This design was run with modified .lib files in place of the original ASAP7 PDK's. Gate delays, capacitances and power were changed (see the excerpt below), so these are not the results of the original ASAP7. The PDK's .lef, .gds and wire RC files are unchanged.

$ cat src/rtl/adder_n_prefix_pipe.sv
// Pipelined Kogge-Stone adder/subtractor with carry-in folded in as bit -1,
// prefix levels spread over STAGES registers, global-stall valid/ready handshake.
module adder_n_prefix_pipe #(
  parameter int unsigned N      = 32,
  parameter int unsigned STAGES = 2
) (
  input  logic         clk,
  input  logic         rst_n,
  input  logic         in_valid,
  output logic         in_ready,
  input  logic [N-1:0] a,
  input  logic [N-1:0] b,
  input  logic         c_in,
  input  logic         sub,
  output logic         out_valid,
  input  logic         out_ready,
  output logic [N-1:0] sum,
  output logic         c_out,
  output logic         ovf,
  output logic         zero,
  output logic         neg
);

  // Prefix vector is N+1 wide: index 0 is the carry-in, index i+1 is operand bit i.
  localparam int unsigned M      = N + 1;
  localparam int unsigned IW     = $clog2(M);
  localparam int unsigned LEVELS = $clog2(M);
  localparam int unsigned BASE   = LEVELS / STAGES;
  localparam int unsigned EXTRA  = LEVELS % STAGES;

  // First prefix level handled by stage s; leftover levels go to the earliest stages.
  function automatic int unsigned lvl_start(input int unsigned s);
    return s * BASE + ((s < EXTRA) ? s : EXTRA);
  endfunction

  function automatic logic [M-1:0] prefix_g(input logic [M-1:0] g_i, input logic [M-1:0] p_i,
                                            input int unsigned lo, input int unsigned hi);
    logic [M-1:0] g, p, g_n, p_n;
    int unsigned  d;
    g = g_i;
    p = p_i;
    for (int unsigned l = 0; l < LEVELS; l++) begin
      if (l >= lo && l < hi) begin
        d   = 32'd1 << l;
        g_n = g;
        p_n = p;
        for (int unsigned i = 0; i < M; i++) begin
          if (i >= d) begin
            g_n[IW'(i)] = g[IW'(i)] | (p[IW'(i)] & g[IW'(i - d)]);
            p_n[IW'(i)] = p[IW'(i)] & p[IW'(i - d)];
          end
        end
        g = g_n;
        p = p_n;
      end
    end
    return g;
  endfunction

  function automatic logic [M-1:0] prefix_p(input logic [M-1:0] p_i,
                                            input int unsigned lo, input int unsigned hi);
    logic [M-1:0] p, p_n;
    int unsigned  d;
    p = p_i;
    for (int unsigned l = 0; l < LEVELS; l++) begin
      if (l >= lo && l < hi) begin
        d   = 32'd1 << l;
        p_n = p;
        for (int unsigned i = 0; i < M; i++) begin
          if (i >= d) p_n[IW'(i)] = p[IW'(i)] & p[IW'(i - d)];
        end
        p = p_n;
      end
    end
    return p;
  endfunction

  logic         adv;
  logic [N-1:0] bb;
  logic         cin_eff;
  logic [M-1:0] g0, p0;
  logic         seen_q;

  assign adv      = out_ready | ~out_valid;
  assign in_ready = adv;

  // Subtract is A + ~B + 1; carry-in becomes the bit -1 generate with zero propagate.
  assign bb      = sub ? ~b : b;
  assign cin_eff = sub | c_in;
  assign g0      = {a & bb, cin_eff};
  assign p0      = {a ^ bb, 1'b0};

  for (genvar s = 0; s < STAGES; s++) begin : g_stage
    localparam int unsigned LO = lvl_start(s);
    localparam int unsigned HI = lvl_start(s + 1);

    logic         v_d;
    logic [M-1:0] g_d, p_d;
    logic [N-1:0] pb_d;
    logic         vld_q;
    logic [M-1:0] g_q;
    logic [N-1:0] pb_q;

    if (s == 0) begin : g_head
      assign v_d  = in_valid;
      assign g_d  = g0;
      assign p_d  = p0;
      assign pb_d = p0[M-1:1];
    end else begin : g_link
      assign v_d  = g_stage[s-1].vld_q;
      assign g_d  = g_stage[s-1].g_q;
      assign p_d  = g_stage[s-1].g_pr.p_q;
      assign pb_d = g_stage[s-1].pb_q;
    end

    // Data only loads on valid beats so the last result persists through bubbles.
    always_ff @(posedge clk or negedge rst_n) begin
      if (!rst_n) begin
        vld_q <= 1'b0;
        g_q   <= '0;
        pb_q  <= '0;
      end else if (adv) begin
        vld_q <= v_d;
        if (v_d) begin
          g_q  <= prefix_g(g_d, p_d, LO, HI);
          pb_q <= pb_d;
        end
      end
    end

    // Group propagate is dead after the final stage, so only earlier stages keep it.
    if (s < STAGES - 1) begin : g_pr
      logic [M-1:0] p_q;
      always_ff @(posedge clk or negedge rst_n) begin
        if (!rst_n)          p_q <= '0;
        else if (adv && v_d) p_q <= prefix_p(p_d, LO, HI);
      end
    end
  end

  // Masks the zero flag until the first real result has reached the output register.
  always_ff @(posedge clk or negedge rst_n) begin
    if (!rst_n)                                seen_q <= 1'b0;
    else if (adv && g_stage[STAGES-1].v_d)     seen_q <= 1'b1;
  end

  logic [M-1:0] g_f;
  logic [N-1:0] pb_f;

  assign out_valid = g_stage[STAGES-1].vld_q;
  assign g_f       = g_stage[STAGES-1].g_q;
  assign pb_f      = g_stage[STAGES-1].pb_q;

  // g_f[i] is the carry into bit i; g_f[N] is the carry out of bit N-1.
  assign sum   = pb_f ^ g_f[N-1:0];
  assign c_out = g_f[N];
  assign ovf   = g_f[N-1] ^ g_f[N];
  assign neg   = sum[N-1];
  assign zero  = seen_q & ~(|sum);

endmodule

$ cat config.mk
export PLATFORM = asap7
export DESIGN_NAME = adder_n_prefix_pipe
export DESIGN_NICKNAME = d
export VERILOG_FILES = /design/src/rtl/adder_n_prefix_pipe.sv
export SDC_FILE = /design/constraint.sdc
export NUM_CORES = 1
export LEC_CHECK = 0
export ABC_CLOCK_PERIOD_IN_PS = 295
export BUFFER_PORTS_ARGS = -buffer_cell BUFx3_ASAP7_75t_R
export CORE_AREA = 1 1 17 25.1
export CORNER = TC
export CTS_CLUSTER_SIZE = 40
export DETAILED_ROUTE_END_ITERATION = 6
export DIE_AREA = 0 0 18 26.1
export GPL_TIMING_DRIVEN = 0
export HOLD_SLACK_MARGIN = 6.0
export PLACE_DENSITY = 0.64
export SETUP_SLACK_MARGIN = 15.0
export SYNTH_ARGS = -nofsm -noshare
export SYNTH_HDL_FRONTEND = slang
export SYNTH_SLANG_ARGS = --single-unit
export TC_NLDM_LIB_FILES = /design/modified/asap7sc7p5t_AO_RVT_TT_nldm_211120.lib /design/modified/asap7sc7p5t_INVBUF_RVT_TT_nldm_220122.lib /design/modified/asap7sc7p5t_OA_RVT_TT_nldm_211120.lib /design/modified/asap7sc7p5t_SIMPLE_RVT_TT_nldm_211120.lib /design/modified/asap7sc7p5t_SEQ_RVT_TT_nldm_220123.lib
$ cat constraint.sdc
# times in ps, capacitances in fF
create_clock -name clk -period 295 [get_ports clk]
set_input_delay 59 -clock clk [delete_from_list [all_inputs] [get_ports clk]]
set_output_delay 59 -clock clk [all_outputs]
set_load 0.5 [all_outputs]
$ cat asap7_excerpts/config.mk
# From asap7/config.mk (excerpt)
# A value set with ?= is a default, which the design's own settings replace.
export DONT_USE_CELLS          = *x1p*_ASAP7* *xp*_ASAP7*
export DONT_USE_CELLS          += SDF* ICG*
export IO_PLACER_H             ?= M4
export IO_PLACER_V             ?= M5
export PLACE_DENSITY ?= 0.60
export MIN_ROUTING_LAYER       ?= M2
export MIN_CLK_ROUTING_LAYER   ?= M4
export MAX_ROUTING_LAYER       ?= M7
$ cat asap7_excerpts/tech.lef
# From asap7/lef/asap7_tech_1x_201209.lef (excerpt)
LAYER M1
  TYPE ROUTING ;
  DIRECTION VERTICAL ;
  PITCH 0.036 ;
  WIDTH 0.018 ;
END M1
LAYER M2
  TYPE ROUTING ;
  DIRECTION HORIZONTAL ;
  WIDTH 0.018 ;
  PITCH 0.045 0.036 ;
END M2
LAYER M3
  TYPE ROUTING ;
  DIRECTION VERTICAL ;
  PITCH 0.036 ;
  WIDTH 0.018 ;
END M3
LAYER M4
  TYPE ROUTING ;
  DIRECTION HORIZONTAL ;
  PITCH 0.048 ;
  WIDTH 0.024 ;
END M4
LAYER M5
  TYPE ROUTING ;
  DIRECTION VERTICAL ;
  PITCH 0.048 ;
  WIDTH 0.024 ;
END M5
LAYER M6
  TYPE ROUTING ;
  DIRECTION HORIZONTAL ;
  PITCH 0.064 ;
  WIDTH 0.032 ;
END M6
LAYER M7
  TYPE ROUTING ;
  DIRECTION VERTICAL ;
  PITCH 0.064 ;
  WIDTH 0.032 ;
  TYPE ROUTING ;
  DIRECTION VERTICAL ;
END M7
# From asap7/lef/asap7sc7p5t_28_R_1x_220121a.lef (excerpt)
SITE asap7sc7p5t
  CLASS CORE ;
  SIZE 0.054 BY 0.270 ;
END asap7sc7p5t
$ cat asap7_excerpts/setRC.tcl
# From asap7/setRC.tcl (excerpt)
# kohm/um and fF/um, for estimates until the routed wires are extracted.
set_layer_rc -layer M2 -resistance 4.62311E-02 -capacitance 1.84542E-01
set_layer_rc -layer M3 -resistance 3.63251E-02 -capacitance 1.53955E-01
set_layer_rc -layer M4 -resistance 2.03083E-02 -capacitance 1.89434E-01
set_layer_rc -layer M5 -resistance 1.93005E-02 -capacitance 1.71593E-01
set_layer_rc -layer M6 -resistance 1.18619E-02 -capacitance 1.76146E-01
set_layer_rc -layer M7 -resistance 1.25311E-02 -capacitance 1.47030E-01
set_wire_rc -signal -resistance 3.23151E-02 -capacitance 1.73323E-01
set_wire_rc -clock -resistance 5.13971E-02 -capacitance 1.44549E-01
$ cat asap7_excerpts/modified/cells.lib
/* modified .lib (not the original values) */
/* An excerpt, not the whole library; the values are the modified ones that the flow read. Cells:
   for some kinds of gate, the type with the most total area after synthesis of the first run. Some
   cells of the worst setup path after layout of the first run are included. Some of that path's
   arcs have their delay table, with only the index points near the path's slews and loads. Of an
   arc's conditions, only those that set its delay on the path are kept. Further tables are
   examples, with their first few index points only. All files have the units and conditions of the
   first. Other cells, attributes and tables are omitted. */
/* /design/modified/asap7sc7p5t_AO_RVT_TT_nldm_211120.lib (modified) */
library (asap7sc7p5t_AO_RVT_TT_nldm_211120) {
  delay_model : table_lookup;
  capacitive_load_unit (1,ff);
  leakage_power_unit : "1pW";
  time_unit : "1ps";
  voltage_unit : "1V";
  input_threshold_pct_fall : 50;
  input_threshold_pct_rise : 50;
  nom_voltage : 0.7;
  output_threshold_pct_fall : 50;
  output_threshold_pct_rise : 50;
  slew_lower_threshold_pct_fall : 10;
  slew_lower_threshold_pct_rise : 10;
  slew_upper_threshold_pct_fall : 90;
  slew_upper_threshold_pct_rise : 90;
  lu_table_template (delay_template_7x7_x1) {
    variable_1 : input_net_transition;
    variable_2 : total_output_net_capacitance;
  }
  power_lut_template (power_template_7x7_x1) {
    variable_1 : input_transition_time;
    variable_2 : total_output_net_capacitance;
  }
  cell (AO21x1_ASAP7_75t_R) {
    area : 0.08748;
    leakage_power () {
      value : 70.3731;
    }
    pin (Y) {
      direction : output;
      function : "(A1 * A2) + (B)";
      max_capacitance : 46.08;
      timing () {
        related_pin : "A1";
        timing_sense : positive_unate;
        timing_type : combinational;
        cell_rise (delay_template_7x7_x1) {
          index_1 ("5, 10");
          index_2 ("0.72, 1.44, 2.88");
          values ( \
            "10.4337, 12.4815, 16.2027", \
            "11.127, 13.1738, 16.8916" \
          );
        }
      }
      internal_power () {
        related_pin : "B";
        when : "(!A1 * !A2)";
        rise_power (power_template_7x7_x1) {
          index_1 ("5, 10");
          index_2 ("0.72, 1.44");
          values ( \
            "0.0808576, 0.0841008", \
            "0.0775296, 0.0805896" \
          );
        }
      }
    }
    pin (A1) {
      direction : input;
      capacitance : 0.683911;
      rise_capacitance : 0.683911;
      fall_capacitance : 0.673399;
    }
    pin (A2) {
      direction : input;
      capacitance : 0.701125;
      rise_capacitance : 0.701125;
      fall_capacitance : 0.70062;
    }
    pin (B) {
      direction : input;
      capacitance : 0.702007;
      rise_capacitance : 0.694347;
      fall_capacitance : 0.702007;
    }
  }
}
/* /design/modified/asap7sc7p5t_INVBUF_RVT_TT_nldm_220122.lib (modified) */
library (asap7sc7p5t_INVBUF_RVT_TT_nldm_211120) {
  lu_table_template (delay_template_7x7_x1) {
    variable_1 : input_net_transition;
    variable_2 : total_output_net_capacitance;
  }
  cell (BUFx2_ASAP7_75t_R) {
    area : 0.0729;
    leakage_power () {
      value : 83.2199;
    }
    pin (Y) {
      direction : output;
      function : "A";
      max_capacitance : 92.16;
    }
    pin (A) {
      direction : input;
      capacitance : 0.518251;
      rise_capacitance : 0.518251;
      fall_capacitance : 0.518203;
    }
  }
  cell (BUFx3_ASAP7_75t_R) {
    area : 0.08748;
    pin (Y) {
      direction : output;
      function : "A";
      max_capacitance : 92.16;
      timing () {
        related_pin : "A";
        timing_sense : positive_unate;
        timing_type : combinational;
        cell_rise (delay_template_7x7_x1) {
          index_1 ("5, 10, 20");
          index_2 ("1.44, 2.88, 5.76");
          values ( \
            "10.4284, 12.0652, 14.9357", \
            "11.6334, 13.2621, 16.1308", \
            "13.8715, 15.484, 18.3335" \
          );
        }
      }
    }
    pin (A) {
      direction : input;
      capacitance : 0.610702;
      rise_capacitance : 0.610702;
      fall_capacitance : 0.610679;
    }
  }
  cell (INVx1_ASAP7_75t_R) {
    area : 0.04374;
    leakage_power () {
      value : 47.5777;
    }
    pin (Y) {
      direction : output;
      function : "!A";
      max_capacitance : 46.08;
      timing () {
        related_pin : "A";
        timing_sense : negative_unate;
        timing_type : combinational;
        cell_rise (delay_template_7x7_x1) {
          index_1 ("5, 10, 20");
          index_2 ("0.72, 1.44");
          values ( \
            "4.55872, 6.49523", \
            "5.74158, 7.66649", \
            "7.65151, 10.0773" \
          );
        }
      }
    }
    pin (A) {
      direction : input;
      capacitance : 0.712917;
      rise_capacitance : 0.712917;
      fall_capacitance : 0.712594;
    }
  }
}
/* /design/modified/asap7sc7p5t_OA_RVT_TT_nldm_211120.lib (modified) */
library (asap7sc7p5t_OA_RVT_TT_nldm_211120) {
  lu_table_template (delay_template_7x7_x1) {
    variable_1 : input_net_transition;
    variable_2 : total_output_net_capacitance;
  }
  cell (OA21x2_ASAP7_75t_R) {
    area : 0.10206;
    leakage_power () {
      value : 92.4674;
    }
    pin (Y) {
      direction : output;
      function : "(A1 * B) + (A2 * B)";
      max_capacitance : 92.16;
      timing () {
        related_pin : "A1";
        timing_sense : positive_unate;
        timing_type : combinational;
        cell_rise (delay_template_7x7_x1) {
          index_1 ("5, 10");
          index_2 ("1.44, 2.88, 5.76");
          values ( \
            "15.9865, 18.7817, 23.633", \
            "17.1392, 19.9324, 24.7778" \
          );
        }
      }
    }
    pin (A1) {
      direction : input;
      capacitance : 0.560231;
      rise_capacitance : 0.552616;
      fall_capacitance : 0.560231;
    }
    pin (A2) {
      direction : input;
      capacitance : 0.59074;
      rise_capacitance : 0.589763;
      fall_capacitance : 0.59074;
    }
    pin (B) {
      direction : input;
      capacitance : 0.578381;
      rise_capacitance : 0.578381;
      fall_capacitance : 0.570762;
    }
  }
}
/* /design/modified/asap7sc7p5t_SIMPLE_RVT_TT_nldm_211120.lib (modified) */
library (asap7sc7p5t_SIMPLE_RVT_TT_nldm_211120) {
  lu_table_template (delay_template_7x7_x1) {
    variable_1 : input_net_transition;
    variable_2 : total_output_net_capacitance;
  }
  power_lut_template (power_template_7x7_x1) {
    variable_1 : input_transition_time;
    variable_2 : total_output_net_capacitance;
  }
  cell (AND2x2_ASAP7_75t_R) {
    area : 0.08748;
    leakage_power () {
      value : 122.825;
    }
    pin (Y) {
      direction : output;
      function : "(A * B)";
      max_capacitance : 92.16;
      timing () {
        related_pin : "A";
        timing_sense : positive_unate;
        timing_type : combinational;
        cell_rise (delay_template_7x7_x1) {
          index_1 ("5, 10, 20");
          index_2 ("1.44, 2.88, 5.76");
          values ( \
            "20.7989, 24.6342, 31.2977", \
            "22.0954, 25.9191, 32.6082", \
            "24.5663, 28.3835, 35.0556" \
          );
        }
      }
    }
    pin (A) {
      direction : input;
      capacitance : 0.439827;
      rise_capacitance : 0.439827;
      fall_capacitance : 0.427794;
    }
    pin (B) {
      direction : input;
      capacitance : 0.478953;
      rise_capacitance : 0.478683;
      fall_capacitance : 0.478953;
    }
  }
  cell (MAJx2_ASAP7_75t_R) {
    area : 0.13122;
    leakage_power () {
      value : 163.212;
    }
    pin (Y) {
      direction : output;
      function : "(A * B) + (A * C) + (B * C)";
      max_capacitance : 92.16;
      timing () {
        related_pin : "A";
        timing_sense : positive_unate;
        timing_type : combinational;
        cell_rise (delay_template_7x7_x1) {
          index_1 ("5, 10, 20");
          index_2 ("1.44, 2.88, 5.76");
          values ( \
            "23.1149, 27.2166, 34.1809", \
            "24.6884, 28.7819, 35.7458", \
            "28.1387, 32.2162, 39.1793" \
          );
        }
      }
    }
    pin (A) {
      direction : input;
      capacitance : 0.651404;
      rise_capacitance : 0.651007;
      fall_capacitance : 0.651404;
    }
    pin (B) {
      direction : input;
      capacitance : 1.2292;
      rise_capacitance : 1.21946;
      fall_capacitance : 1.2292;
    }
    pin (C) {
      direction : input;
      capacitance : 1.04532;
      rise_capacitance : 1.04532;
      fall_capacitance : 1.04441;
    }
  }
  cell (NAND2x1_ASAP7_75t_R) {
    area : 0.08748;
    leakage_power () {
      value : 47.4425;
    }
    pin (Y) {
      direction : output;
      function : "(!A) + (!B)";
      max_capacitance : 46.08;
      timing () {
        related_pin : "A";
        timing_sense : negative_unate;
        timing_type : combinational;
        cell_rise (delay_template_7x7_x1) {
          index_1 ("5, 10");
          index_2 ("0.72, 1.44, 2.88");
          values ( \
            "7.67905, 9.87256, 14.1509", \
            "8.94845, 11.214, 15.478" \
          );
        }
      }
    }
    pin (A) {
      direction : input;
      capacitance : 0.881263;
      rise_capacitance : 0.881263;
      fall_capacitance : 0.849034;
    }
    pin (B) {
      direction : input;
      capacitance : 0.881395;
      rise_capacitance : 0.88007;
      fall_capacitance : 0.881395;
    }
  }
  cell (NOR2x1_ASAP7_75t_R) {
    area : 0.08748;
    leakage_power () {
      value : 54.9821;
    }
    pin (Y) {
      direction : output;
      function : "(!A * !B)";
      max_capacitance : 46.08;
      timing () {
        related_pin : "B";
        timing_sense : negative_unate;
        timing_type : combinational;
        cell_rise (delay_template_7x7_x1) {
          index_1 ("10, 20");
          index_2 ("0.72, 1.44");
          values ( \
            "9.90772, 12.984", \
            "12.5235, 16.1417" \
          );
        }
      }
    }
    pin (A) {
      direction : input;
      capacitance : 0.971319;
      rise_capacitance : 0.934831;
      fall_capacitance : 0.971319;
    }
    pin (B) {
      direction : input;
      capacitance : 0.986665;
      rise_capacitance : 0.986665;
      fall_capacitance : 0.984269;
    }
  }
  cell (OR2x2_ASAP7_75t_R) {
    area : 0.08748;
    leakage_power () {
      value : 148.684;
    }
    pin (Y) {
      direction : output;
      function : "(A) + (B)";
      max_capacitance : 92.16;
    }
    pin (A) {
      direction : input;
      capacitance : 0.450978;
      rise_capacitance : 0.440958;
      fall_capacitance : 0.450978;
    }
    pin (B) {
      direction : input;
      capacitance : 0.46348;
      rise_capacitance : 0.46348;
      fall_capacitance : 0.462408;
    }
  }
  cell (OR4x1_ASAP7_75t_R) {
    area : 0.10206;
    pin (Y) {
      direction : output;
      function : "(A) + (B) + (C) + (D)";
      max_capacitance : 46.08;
      timing () {
        related_pin : "B";
        timing_sense : positive_unate;
        timing_type : combinational;
        cell_fall (delay_template_7x7_x1) {
          index_1 ("5, 10, 20");
          index_2 ("0.72, 1.44");
          values ( \
            "37.7718, 42.2469", \
            "38.8907, 43.3774", \
            "41.2899, 45.7646" \
          );
        }
      }
      timing () {
        related_pin : "C";
        timing_sense : positive_unate;
        timing_type : combinational;
        cell_fall (delay_template_7x7_x1) {
          index_1 ("10, 20, 40");
          index_2 ("0.72, 1.44");
          values ( \
            "40.7243, 45.2021", \
            "42.9481, 47.4426", \
            "47.1922, 51.6723" \
          );
        }
      }
    }
    pin (A) {
      direction : input;
      capacitance : 0.530596;
      rise_capacitance : 0.530596;
      fall_capacitance : 0.527323;
    }
    pin (B) {
      direction : input;
      capacitance : 0.491151;
      rise_capacitance : 0.481556;
      fall_capacitance : 0.491151;
    }
    pin (C) {
      direction : input;
      capacitance : 0.487522;
      rise_capacitance : 0.477956;
      fall_capacitance : 0.487522;
    }
    pin (D) {
      direction : input;
      capacitance : 0.504836;
      rise_capacitance : 0.493765;
      fall_capacitance : 0.504836;
    }
  }
  cell (OR5x1_ASAP7_75t_R) {
    area : 0.11664;
    pin (Y) {
      direction : output;
      function : "(A) + (B) + (C) + (D) + (E)";
      max_capacitance : 46.08;
      timing () {
        related_pin : "A";
        timing_sense : positive_unate;
        timing_type : combinational;
        cell_fall (delay_template_7x7_x1) {
          index_1 ("5, 10, 20");
          index_2 ("0.72, 1.44, 2.88");
          values ( \
            "40.4878, 45.4883, 53.4899", \
            "41.3547, 46.3451, 54.3418", \
            "43.6328, 48.6303, 56.6161" \
          );
        }
      }
    }
    pin (A) {
      direction : input;
      capacitance : 0.459828;
      rise_capacitance : 0.459828;
      fall_capacitance : 0.458614;
    }
    pin (B) {
      direction : input;
      capacitance : 0.418004;
      rise_capacitance : 0.407759;
      fall_capacitance : 0.418004;
    }
    pin (C) {
      direction : input;
      capacitance : 0.416525;
      rise_capacitance : 0.405987;
      fall_capacitance : 0.416525;
    }
    pin (D) {
      direction : input;
      capacitance : 0.417086;
      rise_capacitance : 0.406766;
      fall_capacitance : 0.417086;
    }
    pin (E) {
      direction : input;
      capacitance : 0.45029;
      rise_capacitance : 0.439223;
      fall_capacitance : 0.45029;
    }
  }
  cell (TIEHIx1_ASAP7_75t_R) {
    area : 0.04374;
    leakage_power () {
      value : 0.508563;
    }
    pin (H) {
      direction : output;
      function : "1";
    }
  }
  cell (XNOR2x2_ASAP7_75t_R) {
    area : 0.16038;
    leakage_power () {
      value : 193.96;
    }
    pin (Y) {
      direction : output;
      function : "(A * B) + (!A * !B)";
      max_capacitance : 92.16;
      internal_power () {
        related_pin : "B";
        when : "!A";
        rise_power (power_template_7x7_x1) {
          index_1 ("5, 10, 20");
          index_2 ("1.44, 2.88, 5.76");
          values ( \
            "0.445619, 0.452751, 0.45976", \
            "0.442016, 0.448853, 0.455605", \
            "0.436711, 0.443548, 0.450684" \
          );
        }
      }
    }
    pin (A) {
      direction : input;
      capacitance : 0.826757;
      rise_capacitance : 0.823134;
      fall_capacitance : 0.826757;
    }
    pin (B) {
      direction : input;
      capacitance : 0.799296;
      rise_capacitance : 0.799296;
      fall_capacitance : 0.710404;
    }
  }
  cell (XOR2x2_ASAP7_75t_R) {
    area : 0.16038;
    pin (Y) {
      direction : output;
      function : "(A * !B) + (!A * B)";
      max_capacitance : 92.16;
      timing () {
        related_pin : "B";
        timing_sense : positive_unate;
        timing_type : combinational;
        when : "!A";
        cell_fall (delay_template_7x7_x1) {
          index_1 ("10, 20, 40");
          index_2 ("1.44, 2.88");
          values ( \
            "25.9919, 29.3914", \
            "28.4828, 31.8851", \
            "33.0884, 36.5018" \
          );
        }
      }
    }
    pin (A) {
      direction : input;
      capacitance : 0.782711;
      rise_capacitance : 0.713275;
      fall_capacitance : 0.782711;
    }
    pin (B) {
      direction : input;
      capacitance : 0.826226;
      rise_capacitance : 0.826226;
      fall_capacitance : 0.819686;
    }
  }
}
/* /design/modified/asap7sc7p5t_SEQ_RVT_TT_nldm_220123.lib (modified) */
library (asap7sc7p5t_SEQ_RVT_TT_nldm_220123) {
  lu_table_template (delay_template_7x7) {
    variable_1 : input_net_transition;
    variable_2 : total_output_net_capacitance;
  }
  power_lut_template (passive_power_template_7x1) {
    variable_1 : input_transition_time;
  }
  cell (DFFASRHQNx1_ASAP7_75t_R) {
    area : 0.37908;
    leakage_power () {
      value : 144.278;
    }
    pin (QN) {
      direction : output;
      function : "IQN";
      max_capacitance : 46.08;
      timing () {
        related_pin : "CLK";
        timing_sense : non_unate;
        timing_type : rising_edge;
        cell_fall (delay_template_7x7) {
          index_1 ("5, 10");
          index_2 ("1.44, 2.88");
          values ( \
            "37.2051, 43.0183", \
            "38.3091, 44.1251" \
          );
        }
      }
    }
    pin (CLK) {
      direction : input;
      capacitance : 0.439754;
      rise_capacitance : 0.439754;
      fall_capacitance : 0.438041;
      internal_power () {
        when : "(!D * !RESETN * !SETN * !QN)";
        rise_power (passive_power_template_7x1) {
          index_1 ("5, 10, 20");
          values ( \
            "0.293715, 0.290519, 0.285151" \
          );
        }
      }
    }
    pin (D) {
      direction : input;
      capacitance : 0.533595;
      rise_capacitance : 0.533595;
      fall_capacitance : 0.530817;
    }
    pin (RESETN) {
      direction : input;
      capacitance : 0.7028;
      rise_capacitance : 0.7028;
      fall_capacitance : 0.700458;
    }
    pin (SETN) {
      direction : input;
      capacitance : 1.02548;
      rise_capacitance : 1.02338;
      fall_capacitance : 1.02548;
    }
    ff (IQN,IQNN) {
      clear : "!SETN";
      clocked_on : "CLK";
      next_state : "!D";
      preset : "!RESETN";
    }
  }
}
(results with the modified .lib)
Word-level counts from Yosys, hierarchy flattened. Index checks and enable logic that the tools add are counted.

$mul: 0. Reduce and logical (&&, ||, !) cells: 5. Div/mod/pow operators: 0. Add/sub/neg operators: 0. Order comparisons: 0. Muxes and demuxes: 1. Shift-type cells: 0. Bitwise operators: 383. Equality and inequality tests: 0.

Operators by type and width (count): $and 1x1->1 (239); $or 1x1->1 (137); $xor 32x32->32 (2); $and 32x32->32 (1); $mux 32 (1); $not 32->32 (1); $reduce_or 32->1 (1); $reduce_and 2->1 (2); $logic_and 1x1->1 (2); $not 1->1 (2); $xor 1x1->1 (1).

Flip-flop bits (word level): 158. Word-level logic and storage cells: 397. Bits of input ports: 70. Bits in latches: 0. Output and inout bits: 38. Memory bits (writable): 0. Memories kept: 0. Memory bits (read-only): 0.

Logic depth before layout (Yosys ltp). Gate-level depths: netlist of the first run.

Depth after elaboration: 9. Depth in mapped cells: 8. Gate-level depth less buffers: 7.

Worst setup path after synthesis of the first run. Ideal clock, no wire load.

Kind: reg-to-output. From: register g_stage[1].g_q[5], in the netlist g_f[5]. To: output zero. Data arrival time: 252.6 ps. Path buffers: 0. Required time: 236.0 ps. Stages on the path, launching flop included: 7. Slack: -16.6 ps. Cell sequence: DFFASRHQNx1 XOR2x2 OR4x1 OR5x1 OR4x1 OR4x1 NOR2x1.

Longest elaborated chain between the ends: 4.

Ends and longest elaborated chain: start: declaration (line 101) `logic [M-1:0] g_q;`; start signal: assignment (line 125) `g_q <= prefix_g(g_d, p_d, LO, HI);`; $xor 32x32->32 (line 155) `assign sum = pb_f ^ g_f[N-1:0];`; named net sum[5] (line 17) `output logic [N-1:0] sum,`; $reduce_or 32->1 (line 159) `assign zero = seen_q & ~(|sum);`; $not 1->1 (line 159); $and 1x1->1 (line 159); end: declaration (line 20) `output logic zero,`.

The timed path passes the listed nets, and every way through them passes these cells.

Worst setup path in the final report of the first run.
From: register g_stage[1].g_q[4], in the netlist g_f[4]. To: output zero.

Longest elaborated chain between the ends: 4.

Ends and longest elaborated chain (line): $xor 32x32->32 (155); $reduce_or 32->1 (159); $not 1->1 (159); $and 1x1->1 (159).

Every way passes these cells.

Use of the excerpt's cells after synthesis of the first run.
Cells by type: DFFASRHQNx1 (count 158, area 59.895 um2); AO21x1 (count 136, area 11.897 um2); XNOR2x2 (count 62, area 9.944 um2); AND2x2 (count 110, area 9.623 um2); XOR2x2 (count 37, area 5.934 um2); NOR2x1 (count 65, area 5.686 um2); OA21x2 (count 47, area 4.797 um2); BUFx2 (count 54, area 3.937 um2); INVx1 (count 69, area 3.018 um2); NAND2x1 (count 28, area 2.449 um2); OR2x2 (count 17, area 1.487 um2); MAJx2 (count 8, area 1.050 um2); OR4x1 (count 7, area 0.714 um2); OR5x1 (count 2, area 0.233 um2); TIEHIx1 (count 1, area 0.044 um2); types not in the excerpt (14) (count 244, area 29.291 um2); total (count 1045, area 149.999 um2).

Worst setup path after layout of the first run, arc by arc. Extracted parasitics: loads include the wires, and delays are computed at the effective capacitance, not at the whole load.

Kind: reg-to-output. Launch clock arrival: 52.7 ps.

Arc by arc: DFFASRHQNx1 (pins CLK->QN, edges rise->fall, input wire delay 0.0 ps, slew at the input 8.0 ps, load 1.72 fF, cell delay 38.9 ps); XOR2x2 (pins B->Y, edges fall->fall, input wire delay 0.2 ps, slew at the input 19.3 ps, load 1.53 fF, cell delay 28.5 ps); OR4x1 (pins C->Y, edges fall->fall, input wire delay 0.2 ps, slew at the input 11.5 ps, load 0.86 fF, cell delay 41.9 ps); OR5x1 (pins A->Y, edges fall->fall, input wire delay 0.1 ps, slew at the input 16.3 ps, load 0.84 fF, cell delay 43.6 ps); OR4x1 (pins B->Y, edges fall->fall, input wire delay 0.1 ps, slew at the input 18.5 ps, load 0.57 fF, cell delay 40.0 ps); OR4x1 (pins B->Y, edges fall->fall, input wire delay 0.0 ps, slew at the input 13.9 ps, load 1.13 fF, cell delay 42.3 ps); NOR2x1 (pins B->Y, edges fall->rise, input wire delay 0.1 ps, slew at the input 18.7 ps, load 0.65 fF, cell delay 11.8 ps); BUFx3 (pins A->Y, edges rise->rise, input wire delay 0.0 ps, slew at the input 13.4 ps, load 0.71 fF, cell delay 11.6 ps).

Data arrival time: 312.1 ps. Required time: 236.0 ps. Slack: -76.1 ps.

(results with the modified .lib)
==> results.md, run 1 <==
* Top post-synthesis cells by area: DFFASRHQNx1 (40%), AO21x1 (7.9%), XNOR2x2 (6.6%), AND2x2 (6.4%), AO221x1 (6.0%)
* Asr flop ratio synth at 100.0%
* Wl on M2 at 1318 microns
* Period utilization at 125.8%
* Wire length on M4 at 279 microns
* Reg area at 59.89 sq um
* Largest net degree at the start of global routing at 71
* Most common cell in the netlist: DFFASRHQNx1
* Global placer's final weighted congestion at 0.5870
* RSZ-0062 raised after global routing: true
* Multi-input logic area at 83.11 sq um
* CP cell instances: XOR2x2, OR4x1, OR5x1, OR4x1, OR4x1, NOR2x1, BUFx3
* Post-cts resize count at 0
* Max IR drop VDD at 6016 uV
* Crit path DAT at 312 ps
* Die X at 18 microns
* Root buf cell: BUFx8
* Final setup viols at 1
* Synth Instances at 1045
* Die span in y at 26.10 microns
* Top sig layer: M5
* Num Clock Sinks at 158
* Crit-path slowest cell: OR5x1
* Largest buffer count on any clock path at 2
* Pleak at 0.07782 uW
* WP depth at 7
* Slew margin rel. at 71.67%
* Drt initial violations at 324
* Wirelength, routed at 3648 microns
* Site row count at 88
* Delay-heaviest family, CP: simple AND/OR/NAND/NOR gates
* Htree depth at 4
* N_diodes at 0
* IO Count at 108
* Fmax at 2695 MHz
* Area growth from synthesis to layout at 19.54%
* Avg WL per Cell at 2.403 microns
* Clk Latency, worst-skew pair at 54 ps
* Worst Reg-to-Reg Cells at 7
* Buffers added on ports at 102
* Synth unique cells at 29
* Post-layout minimum cycle time at 371.1 ps
* Fin util at 47.37%
* DP Area at 171.8 sq um
* Number of max-cap violations at 0
* CTS tree: built
* Worst slew pin tran at 90.64 ps
* Tot GR Track Use at 9.493%
* Final-report max-slew violation count at 0
* Fill cell count at 2023
* Avg Inst Size Synth at 0.1435 sq um
* #FFs+latches synth at 158
* Commonest cells in the netlist: DFFASRHQNx1 (158), AO21x1 (136), AND2x2 (110)
* R2R Setup Slk at 56 ps
* Nets at 1400
* Post-Syn Area at 150.0 sq um
* Critical Path End: zero
* Die Outline Area at 469.8 sq um
* Final Hold Viols at 0
* FF-to-FF Start: out_valid$_DFFE_PN0P_
* Initial Utilization at 39.63%
* CTS buffer count at 17
* Vias at 10970
* Cell taking the most area after synthesis: DFFASRHQNx1
* Core area at 378.5 sq um
* Failing checks: negative setup slack
* Sequential element share of the synthesized area at 39.93%
* Clock-pin slew on the worst setup and hold paths at 9 ps
* Worst setup path startpoint: g_f[4]$_DFFE_PN0P_
* Number of global-route vias before repair at 10080
* Power Dens Cells at 13380 mW/mm^2
* Worst Setup Path Type: reg2out
* M3 wire length at 1979 microns
* Share of layout cells above drive strength 1 at 36.89%
* Final Cell Area at 179.3 sq um
* Crit-path max FO at 2
* Critical path startpoint category: flop
* Bufs and invs on worst path at 1
* Drt pass-1 iters at 4
* Cell mode on critical path: OR4x1
* FF-to-FF End: g_stage[0].g_q[10]$_DFFE_PN0P_
* Endpoint type of the worst setup path: primary output
* Final WS setup at -76.12 ps
* Hold Path Class: in2async
* Global-route wire length before repair at 5558 microns
* Drt drc at 0
* Worst Path Required at 236 ps
* Max Clock Skew at 7.605 ps
* Status: complete, but fails checks
* Ys flop type: DFFASRHQNx1
* Tot Pwr at 2398 uW
* Drt via density at 7.227
* Gr ovfl total at 0
* Synth Warn # at 1
* DRT antenna net count at 0
* Max incr delay on CP at 44 ps
* Post-DP HPWL at 3009 microns
* Synth top area share at 39.93%
-- logic make-up after synthesis --
logic type / share of synthesized area (%)
AO/OA/AOI/OAI: 27.16
adder cells (fa/ha/maj): 0.6998
XOR/XNOR: 10.59
buffers and inverters: 4.636
AND/OR/NAND/NOR: 16.96
other: 0.02916
flip-flops: 39.93
-- how the worst min path moves through the flow --
stage	startpoint	depth (start not counted)	to	slack (ps)
floorplan	seen_q$_DFFE_PN0P_	1	seen_q$_DFFE_PN0P_	33
global placement	seen_q$_DFFE_PN0P_	1	seen_q$_DFFE_PN0P_	34
detailed placement	seen_q$_DFFE_PN0P_	1	seen_q$_DFFE_PN0P_	34
CTS	rst_n	1	g_stage[0].g_q[31]$_DFFE_PN0P_	15
global route	rst_n	1	g_stage[0].g_q[31]$_DFFE_PN0P_	15
finish	rst_n	1	g_stage[0].g_q[31]$_DFFE_PN0P_	13
-- cells in the final DEF (no fill, tap or decap), drive strengths merged, types with 2 or more instances in the layout --
cell | synthesis | final
AND3 | 50 | 50
OR4 | 7 | 7
AO32 | 34 | 34
OAI21 | 9 | 9
AO221 | 62 | 62
AOI21 | 54 | 54
OA31 | 4 | 4
BUF | 54 | 185
NAND2 | 28 | 28
TIEHI | 1 | 158
INV | 69 | 78
OA21 | 47 | 47
AO22 | 5 | 5
AO21 | 136 | 136
MAJ | 8 | 8
OA211 | 14 | 14
OR2 | 17 | 17
NOR2 | 65 | 65
DFFASRHQN | 158 | 158
OR3 | 4 | 4
OR5 | 2 | 2
XNOR2 | 62 | 62
XOR2 | 37 | 37
AND2 | 110 | 110
AND4 | 4 | 4
-- worst register-to-register path, delay by kind of cell (launching register included) --
kind,cells,stage delay (ps)
DFF,1,38
and+or+nand+nor,3,86
buffers and inverters,3,87
AOI/OAI and AO/OA,1,20
-- final cells by class --
| class | count | share of cell area, % |
|---|---|---|
| sequential | 158 | 33.40 |
| timing repair buffer | 109 | 5.708 |
| buffer | 54 | 2.195 |
| inverter | 69 | 1.683 |
| clock buffer | 22 | 3.610 |
| tap | 176 | 2.862 |
| multi-input combinational | 763 | 46.35 |
| tie | 158 | 3.854 |
| clock inverter | 9 | 0.3334 |
-- report_power, final --
| group | switching [uW] | leakage (uW) | total (uW) | internal, uW |
|---|---|---|---|---|
| registers | 122 | 0.0139 | 954 | 832 |
| clock network | 264 | 0.00675 | 591 | 327 |
| logic | 419 | 0.0572 | 853 | 434 |
-- per-layer routing --
metal | global-route usage (%) | vias up
M7 | 0 | -
M6 | 0 | 0
M5 | 1.928 | 0
M4 | 2.118 | 71
M3 | 21.35 | 549
M2 | 20.42 | 6238
M1 | - | 4113
-- stage by stage --
| stage | instances | setup WS [ps] | TNS (ps) | hold WS [ps] |
|---|---|---|---|---|
| after global routing | 1518 | -90.54 | -90.54 | 14.96 |
| after CTS | 1517 | -83.86 | -83.86 | 14.95 |
| final | 1518 | -76.12 | -76.12 | 13.45 |
| after detailed placement | 1482 | -33.15 | -33.15 | 34.46 |
| after global placement | 1480 | -33.31 | -33.31 | 34.27 |
| after floorplan | 1202 | -2.300 | -2.300 | 33.04 |
-- sequential cells by signal (all words and copies together) (netlist names) --
name and flops:
out_valid 1, g_stage.g_pr.p_q 25, seen_q 1, g_stage.vld_q 1, g_stage.pb_q 64, g_f 33
g_stage.g_q 33
-- timing repair --
item,in CTS,in global routing
hold buffers,0,0
setup buffers,4,1
endpoints found under the setup margin,1,1
endpoints found under the hold margin,0,0
cloned,0,0
pin swaps,1,0
Power figures use the tool's default switching activity.
==> run 2, diff against run 1 <==
--- a/config.mk
+++ b/config.mk
@@ -7,11 +7,11 @@
 export LEC_CHECK = 0
 export ABC_CLOCK_PERIOD_IN_PS = 295
 export BUFFER_PORTS_ARGS = -buffer_cell BUFx3_ASAP7_75t_R
-export CORE_AREA = 1 1 17 25.1
+export CORE_AREA = 1 1 20.5 20.7
 export CORNER = TC
 export CTS_CLUSTER_SIZE = 40
 export DETAILED_ROUTE_END_ITERATION = 6
-export DIE_AREA = 0 0 18 26.1
+export DIE_AREA = 0 0 21.5 21.7
 export GPL_TIMING_DRIVEN = 0
 export HOLD_SLACK_MARGIN = 6.0
 export PLACE_DENSITY = 0.64
(results with the modified .lib)
==> run 2 against run 1 <==
Compared with the run above:
- the flow still finishes with violations (negative setup slack)
- clock-buffer cell count is the same
- clock skew shrank 3.5 ps
- wire length grew 2.9%
- largest cell class unchanged
==> results.md, run 2 (synthesis results as in run 1) <==
* Post-DP HPWL at 3047 microns (was 3009 microns)
* Failing checks: negative setup slack (unchanged)
* CTS tree: built (unchanged)
* Wl on M2 at 1507 microns (was 1318 microns)
* Crit-path slowest cell: OR5x1 (unchanged)
* Critical path startpoint category: flop (unchanged)
* Worst slew pin tran at 122.8 ps (was 90.64 ps)
* Largest net degree at the start of global routing at 68 (was 71)
* Critical Path End: zero (unchanged)
* Worst Setup Path Type: reg2out (unchanged)
* Largest buffer count on any clock path at 2 (unchanged)
* Hold Path Class: in2async (unchanged)
* Psw at 800.4 uW (was 804.7 uW)
* Clock-pin slew on the worst setup and hold paths at 10 ps (was 9 ps)
* Status: complete, but fails checks (unchanged)
* Fmax at 2628 MHz (was 2695 MHz)
* Max reg flops at 64 (unchanged)
* CTS buffer count at 17 (unchanged)
* Htree depth at 4 (unchanged)
* Final setup viols at 1 (unchanged)
* Max Clock Skew at 4.142 ps (was 7.605 ps)
* Endpoint type of the worst setup path: primary output (unchanged)
* Gr ovfl total at 0 (unchanged)
* Share of layout cells above drive strength 1 at 36.79% (was 36.89%)
* RSZ-0062 raised after global routing: true (unchanged)
* Final Hold Viols at 0 (unchanged)
* Initial Utilization at 39.69% (was 39.63%)
* Worst setup path startpoint: g_f[31]$_DFFE_PN0P_ (was g_f[4]$_DFFE_PN0P_)
* Site row count at 72 (was 88)
* Wire length on M4 at 390 microns (was 279 microns)
* Drt via density at 7.497 (was 7.227)
* Tot GR Track Use at 9.668% (was 9.493%)
* Max IR drop VDD at 3972 uV (was 6016 uV)
* Largest register by flop count: g_stage.pb_q (unchanged)
* Fin util at 46.73% (was 47.37%)
* R2R Setup Slk at 58 ps (was 56 ps)
* Die Outline Area at 466.6 sq um (was 469.8 sq um)
* Most frequent cells in the layout: DFFASRHQNx1 (158), TIEHIx1 (158), AO21x1 (136) (unchanged)
* M3 wire length at 1791 microns (was 1979 microns)
* Core area at 377.9 sq um (was 378.5 sq um)
* Global placer's final weighted congestion at 0.5764 (was 0.5870)
* Logic pwr share at 37.1% (was 35.6%)
* Drt drc at 0 (unchanged)
* Buffers added on ports at 102 (unchanged)
* Num Clock Sinks at 158 (unchanged)
* Pleak at 0.07608 uW (was 0.07782 uW)
* FF-to-FF Start: out_valid$_DFFE_PN0P_ (unchanged)
* Post-cts resize count at 0 (unchanged)
* Number of max-cap violations at 0 (unchanged)
* Final-report max-slew violation count at 0 (unchanged)
* DP Area at 170.9 sq um (was 171.8 sq um)
* Vias at 11130 (was 10970)
* Global-route wire length before repair at 5627 microns (was 5558 microns)
* Nets at 1397 (was 1400)
* Finished Layout Cells at 1484 (was 1518)
* Placed Instances at 1450 (was 1482)
* FF-to-FF End: g_stage[0].g_q[10]$_DFFE_PN0P_ (unchanged)
* Post-layout minimum cycle time at 380.5 ps (was 371.1 ps)
* Die X at 21.50 microns (was 18 microns)
* Slew margin rel. at 61.63% (was 71.67%)
* Period utilization at 129.0% (was 125.8%)
* CP cell instances: XOR2x2, OR4x1, OR5x1, OR4x1, NOR2x1, BUFx3 (was XOR2x2, OR4x1, OR5x1, OR4x1, OR4x1, NOR2x1, BUFx3)
* N_diodes at 0 (unchanged)
* Crit-path max FO at 3 (was 2)
* Crit path DAT at 321 ps (was 312 ps)
* Max incr delay on CP at 65 ps (was 44 ps)
* Clk Latency, worst-skew pair at 56 ps (was 54 ps)
* IO Count at 108 (unchanged)
* Final WS setup at -85.46 ps (was -76.12 ps)
* Area growth from synthesis to layout at 17.74% (was 19.54%)
* Drt initial violations at 336 (was 324)
* Worst Path Required at 236 ps (about the same)
* Clk pwr share at 21.6% (was 24.6%)
* Drt pass-1 iters at 5 (was 4)
* Worst Reg-to-Reg Cells at 7 (unchanged)
* Root buf cell: BUFx4 (was BUFx8)
* DRT antenna net count at 0 (unchanged)
* Avg WL per Cell at 2.529 microns (was 2.403 microns)
* Die span in y at 21.70 microns (was 26.10 microns)
* Power Dens Cells at 13070 mW/mm^2 (was 13380 mW/mm^2)
* Wirelength, routed at 3753 microns (was 3648 microns)
* Cell mode on critical path: OR4x1 (unchanged)
* Sequential Power Share at 41.3% (was 39.8%)
* # hold bufs at CTS at 0 (unchanged)
* Internal Pwr Total at 1508 uW (was 1594 uW)
* Net Sw Frac at 34.67% (was 33.55%)
* Final Cell Area at 176.6 sq um (was 179.3 sq um)
* Number of global-route vias before repair at 9834 (was 10080)
-- run 2: cell types whose count changed in the layout (fill, tap and decap cells not counted), sizes merged --
cell  delta
BUF      -3
INV      +1
-- run 2: repair_timing --
item	in CTS	in global routing
gates cloned	0	0
endpoints found under the setup margin	1	1
pin swaps	0	0
setup buffers	2	0
-- run 2: worst min path at each step --
stage                                      to  cells past startpoint  slack, ps                from
5_1_grt        g_stage[1].pb_q[1]$_DFFE_PN0P_                      1         18               rst_n
4_1_cts        g_stage[1].pb_q[3]$_DFFE_PN0P_                      1         20               rst_n
3_3_place_gp               seen_q$_DFFE_PN0P_                      1         34  seen_q$_DFFE_PN0P_
2_1_floorplan              seen_q$_DFFE_PN0P_                      1         33  seen_q$_DFFE_PN0P_
3_5_place_dp               seen_q$_DFFE_PN0P_                      1         35  seen_q$_DFFE_PN0P_
6_report       g_stage[1].pb_q[2]$_DFFE_PN0P_                      1         18               rst_n
-- run 2: per-layer routing --
metal	GRT usage (%)	vias up	part of all wire [%]
M6	0	0	0
M5	1.846	0	1.7
M2	24.21	6267	40
M3	18.89	680	48
M7	0	-	0
M4	2.388	71	10
M1	-	4108	-
-- run 2: worst max-delay path: cells and delay by family (launching register included) --
kind                   cells  cell delay (ps)
XOR/XNOR                   1               33
buffers and inverters      1               12
flip-flops                 1               46
AND/OR/NAND/NOR            4              175
-- run 2: layout make-up --
| type | instances | area, sq um |
|---|---|---|
| Clock buffer | 22 | 4.826 |
| Inverter | 69 | 3.018 |
| Tap cell | 144 | 4.199 |
| Multi-Input combinational cell | 763 | 83.11 |
| Fill cell | 2055 | 201.3 |
| Buffer | 54 | 3.937 |
| Tie cell | 158 | 6.911 |
| Clock inverter | 10 | 0.7436 |
| Timing Repair Buffer | 106 | 9.973 |
| Sequential cell | 158 | 59.89 |
-- run 2: metrics by stage --
stage	hold WS [ps]	setup TNS (ps)	setup slack [ps]	power (uW)
final	17.76	-85.46	-85.46	2308
after global routing	17.57	-95.89	-95.89	2393
after CTS	20.02	-88.72	-88.72	2324
after detailed placement	35.21	-31.92	-31.92	1828
after global placement	34.39	-32.31	-32.31	1816
after floorplan	33.04	-2.300	-2.300	1545
-- run 2: power groups by stage --
stage | registers [uW] | clock network (uW) | logic (uW)
after floorplan | 946 | 0 | 598
after global routing | 965 | 519 | 909
final | 954 | 498 | 856
after global placement | 965 | 0 | 851
after CTS | 956 | 502 | 865
after detailed placement | 967 | 0 | 860
==> run 3, diff against run 2 <==
--- a/config.mk
+++ b/config.mk
@@ -7,14 +7,14 @@
 export LEC_CHECK = 0
 export ABC_CLOCK_PERIOD_IN_PS = 295
 export BUFFER_PORTS_ARGS = -buffer_cell BUFx3_ASAP7_75t_R
-export CORE_AREA = 1 1 20.5 20.7
+export CORE_AREA = 1 1 17.7 17.9
 export CORNER = TC
 export CTS_CLUSTER_SIZE = 40
 export DETAILED_ROUTE_END_ITERATION = 6
-export DIE_AREA = 0 0 21.5 21.7
+export DIE_AREA = 0 0 18.7 18.9
 export GPL_TIMING_DRIVEN = 0
 export HOLD_SLACK_MARGIN = 6.0
-export PLACE_DENSITY = 0.64
+export PLACE_DENSITY = 0.81
 export SETUP_SLACK_MARGIN = 15.0
 export SYNTH_ARGS = -nofsm -noshare
 export SYNTH_HDL_FRONTEND = slang
(results with the modified .lib)
==> run 3 against run 2 <==
Compared with the run above:
- the run still ends with negative setup slack unresolved
- utilization up 16 points
- clock-buffer cell count up 1
- combinational power about the same
- fmax up 2.8%
- sequential share of layout area up 0.15 points
==> results.md, run 3 (synthesis results as in run 1) <==
* Max IR drop VDD at 8445 uV (was 3972 uV)
* Global-route wire length before repair at 5200 microns (was 5627 microns)
* Largest register by flop count: g_stage.pb_q (unchanged)
* Most frequent cells in the layout: DFFASRHQNx1 (158), TIEHIx1 (158), AO21x1 (136) (unchanged)
* Final Hold Viols at 0 (unchanged)
* Post-cts resize count at 0 (unchanged)
* Nets at 1402 (was 1397)
* Clock-pin slew on the worst setup and hold paths at 10 ps (about the same)
* IO Count at 108 (unchanged)
* FF-to-FF Start: out_valid$_DFFE_PN0P_ (unchanged)
* Die X at 18.70 microns (was 21.50 microns)
* Largest buffer count on any clock path at 2 (unchanged)
* Share of layout cells above drive strength 1 at 37.03% (was 36.79%)
* Post-layout minimum cycle time at 370.1 ps (was 380.5 ps)
* Max reg flops at 64 (unchanged)
* Worst Setup Path Type: reg2out (unchanged)
* Die Outline Area at 353.4 sq um (was 466.6 sq um)
* Critical path startpoint category: flop (unchanged)
* Initial Utilization at 53.88% (was 39.69%)
* R2R Setup Slk at 60 ps (was 58 ps)
* Number of global-route vias before repair at 9977 (was 9834)
* Clk Latency, worst-skew pair at 56 ps (about the same)
* Vias at 11120 (was 11130)
* Max Clock Skew at 4.512 ps (was 4.142 ps)
* DRT antenna net count at 0 (unchanged)
* Die span in y at 18.90 microns (was 21.70 microns)
* CTS tree: built (unchanged)
* Wirelength, routed at 3349 microns (was 3753 microns)
* Failing checks: negative setup slack (unchanged)
* Area growth from synthesis to layout at 17.22% (was 17.74%)
* Period utilization at 125.4% (was 129.0%)
* Gr ovfl total at 0 (unchanged)
* Drt pass-1 iters at 4 (was 5)
* Final WS setup at -75.06 ps (was -85.46 ps)
* Core area at 278.4 sq um (was 377.9 sq um)
* Drt initial violations at 276 (was 336)
* Site row count at 62 (was 72)
* Worst setup path startpoint: g_f[14]$_DFFE_PN0P_ (was g_f[31]$_DFFE_PN0P_)
* Crit-path max FO at 2 (was 3)
* Crit path DAT at 311 ps (was 321 ps)
* Slew margin rel. at 66.47% (was 61.63%)
* CTS buffer count at 17 (unchanged)
* # hold bufs at CTS at 0 (unchanged)
* Global placer's final weighted congestion at 0.5958 (was 0.5764)
* Number of max-cap violations at 0 (unchanged)
* Fin util at 63.15% (was 46.73%)
* Critical Path End: zero (unchanged)
* Drt drc at 0 (unchanged)
* Avg WL per Cell at 2.280 microns (was 2.529 microns)
* Worst slew pin tran at 107.3 ps (was 122.8 ps)
* Htree depth at 4 (unchanged)
* Drt via density at 7.569 (was 7.497)
* Tot GR Track Use at 11.58% (was 9.668%)
* Worst Reg-to-Reg Cells at 7 (unchanged)
* Final setup viols at 1 (unchanged)
* Placement Setup Slack at -26.97 ps (was -31.92 ps)
* Post-DP HPWL at 2721 microns (was 3047 microns)
* Worst Path Required at 236 ps (about the same)
* Power Dens Cells at 12840 mW/mm^2 (was 13070 mW/mm^2)
* Largest net degree at the start of global routing at 66 (was 68)
* Fmax at 2702 MHz (was 2628 MHz)
* Num Clock Sinks at 158 (unchanged)
* Buffers added on ports at 102 (unchanged)
* Pleak at 0.07569 uW (was 0.07608 uW)
* Setup_tns at -75.06 ps (was -85.46 ps)
* Status: complete, but fails checks (unchanged)
* RSZ-0062 raised after global routing: true (unchanged)
* Hold Path Class: in2async (unchanged)
* Fill cell count at 1428 (was 2055)
* Root buf cell: BUFx4 (unchanged)
* FF-to-FF End: g_stage[0].g_q[11]$_DFFE_PN0P_ (was g_stage[0].g_q[10]$_DFFE_PN0P_)
* N_diodes at 0 (unchanged)
* Final-report max-slew violation count at 0 (unchanged)
* Endpoint type of the worst setup path: primary output (unchanged)
==> run 3: cell types whose count changed in the layout (fill, tap and decap cells not counted), sizes merged <==
cell  previous run  this run
INV             79        78
BUF            182       188
==> run 3: final cells by class <==
cell class / instances / area (sq um) / share of cell area (%)
clock buffer: 23 / 4.301 / 2.446
buffer: 54 / 3.937 / 2.239
tap: 124 / 3.616 / 2.056
sequential: 158 / 59.89 / 34.06
clock inverter: 9 / 0.6415 / 0.3648
timing repair buffer: 111 / 10.41 / 5.920
tie: 158 / 6.911 / 3.930
multi-input combinational: 763 / 83.11 / 47.26
inverter: 69 / 3.018 / 1.716
==> run 3: metrics by stage <==
step | power (uW) | area, sq um | cells | hold WS (ps)
after floorplan | 1545 | 156.9 | 1202 | 33.04
after global placement | 1793 | 169.4 | 1428 | 34.44
after detailed placement | 1807 | 170.3 | 1430 | 35.40
after CTS | 2256 | 175.7 | 1468 | 17.54
after global routing | 2329 | 175.8 | 1469 | 15.45
final | 2257 | 175.8 | 1469 | 14.55
==> run 3: worst min path at each step <==
stage | slack [ps] | from | to | cells after the start
finish | 15 | rst_n | g_stage[0].g_q[32]$_DFFE_PN0P_ | 1
global route | 15 | rst_n | out_valid$_DFFE_PN0P_ | 1
CTS | 18 | rst_n | g_stage[0].g_q[32]$_DFFE_PN0P_ | 1
detailed placement | 35 | seen_q$_DFFE_PN0P_ | seen_q$_DFFE_PN0P_ | 1
global placement | 34 | seen_q$_DFFE_PN0P_ | seen_q$_DFFE_PN0P_ | 1
floorplan | 33 | seen_q$_DFFE_PN0P_ | seen_q$_DFFE_PN0P_ | 1
==> run 3: critical path, stage by stage, from the launching register on <==
cell and delay, ps:
DFFASRHQNx1 39, XOR2x2 29, OR4x1 41, OR5x1 43
OR4x1 40, OR4x1 42, NOR2x1 11, BUFx3 11
==> run 3: repair_timing <==
item / 4_1_cts / 5_1_grt
pin swaps: 1 / 0
endpoints found under the setup margin: 1 / 1
setup buffers: 6 / 1
==> run 3: per-layer routing <==
layer	GRT usage [%]	vias up	routed length (microns)
M4	2.995	81	491
M7	0	-	0
M3	22.62	880	1622
M1	-	4118	-
M6	0	0	0
M5	2.296	0	65
M2	29.11	6040	1168
==> run 3: power breakdown <==
group	internal [uW]	total [uW]	switching, uW
Sequential	831	953	123
Clock	215	449	235
Combinational	436	854	418
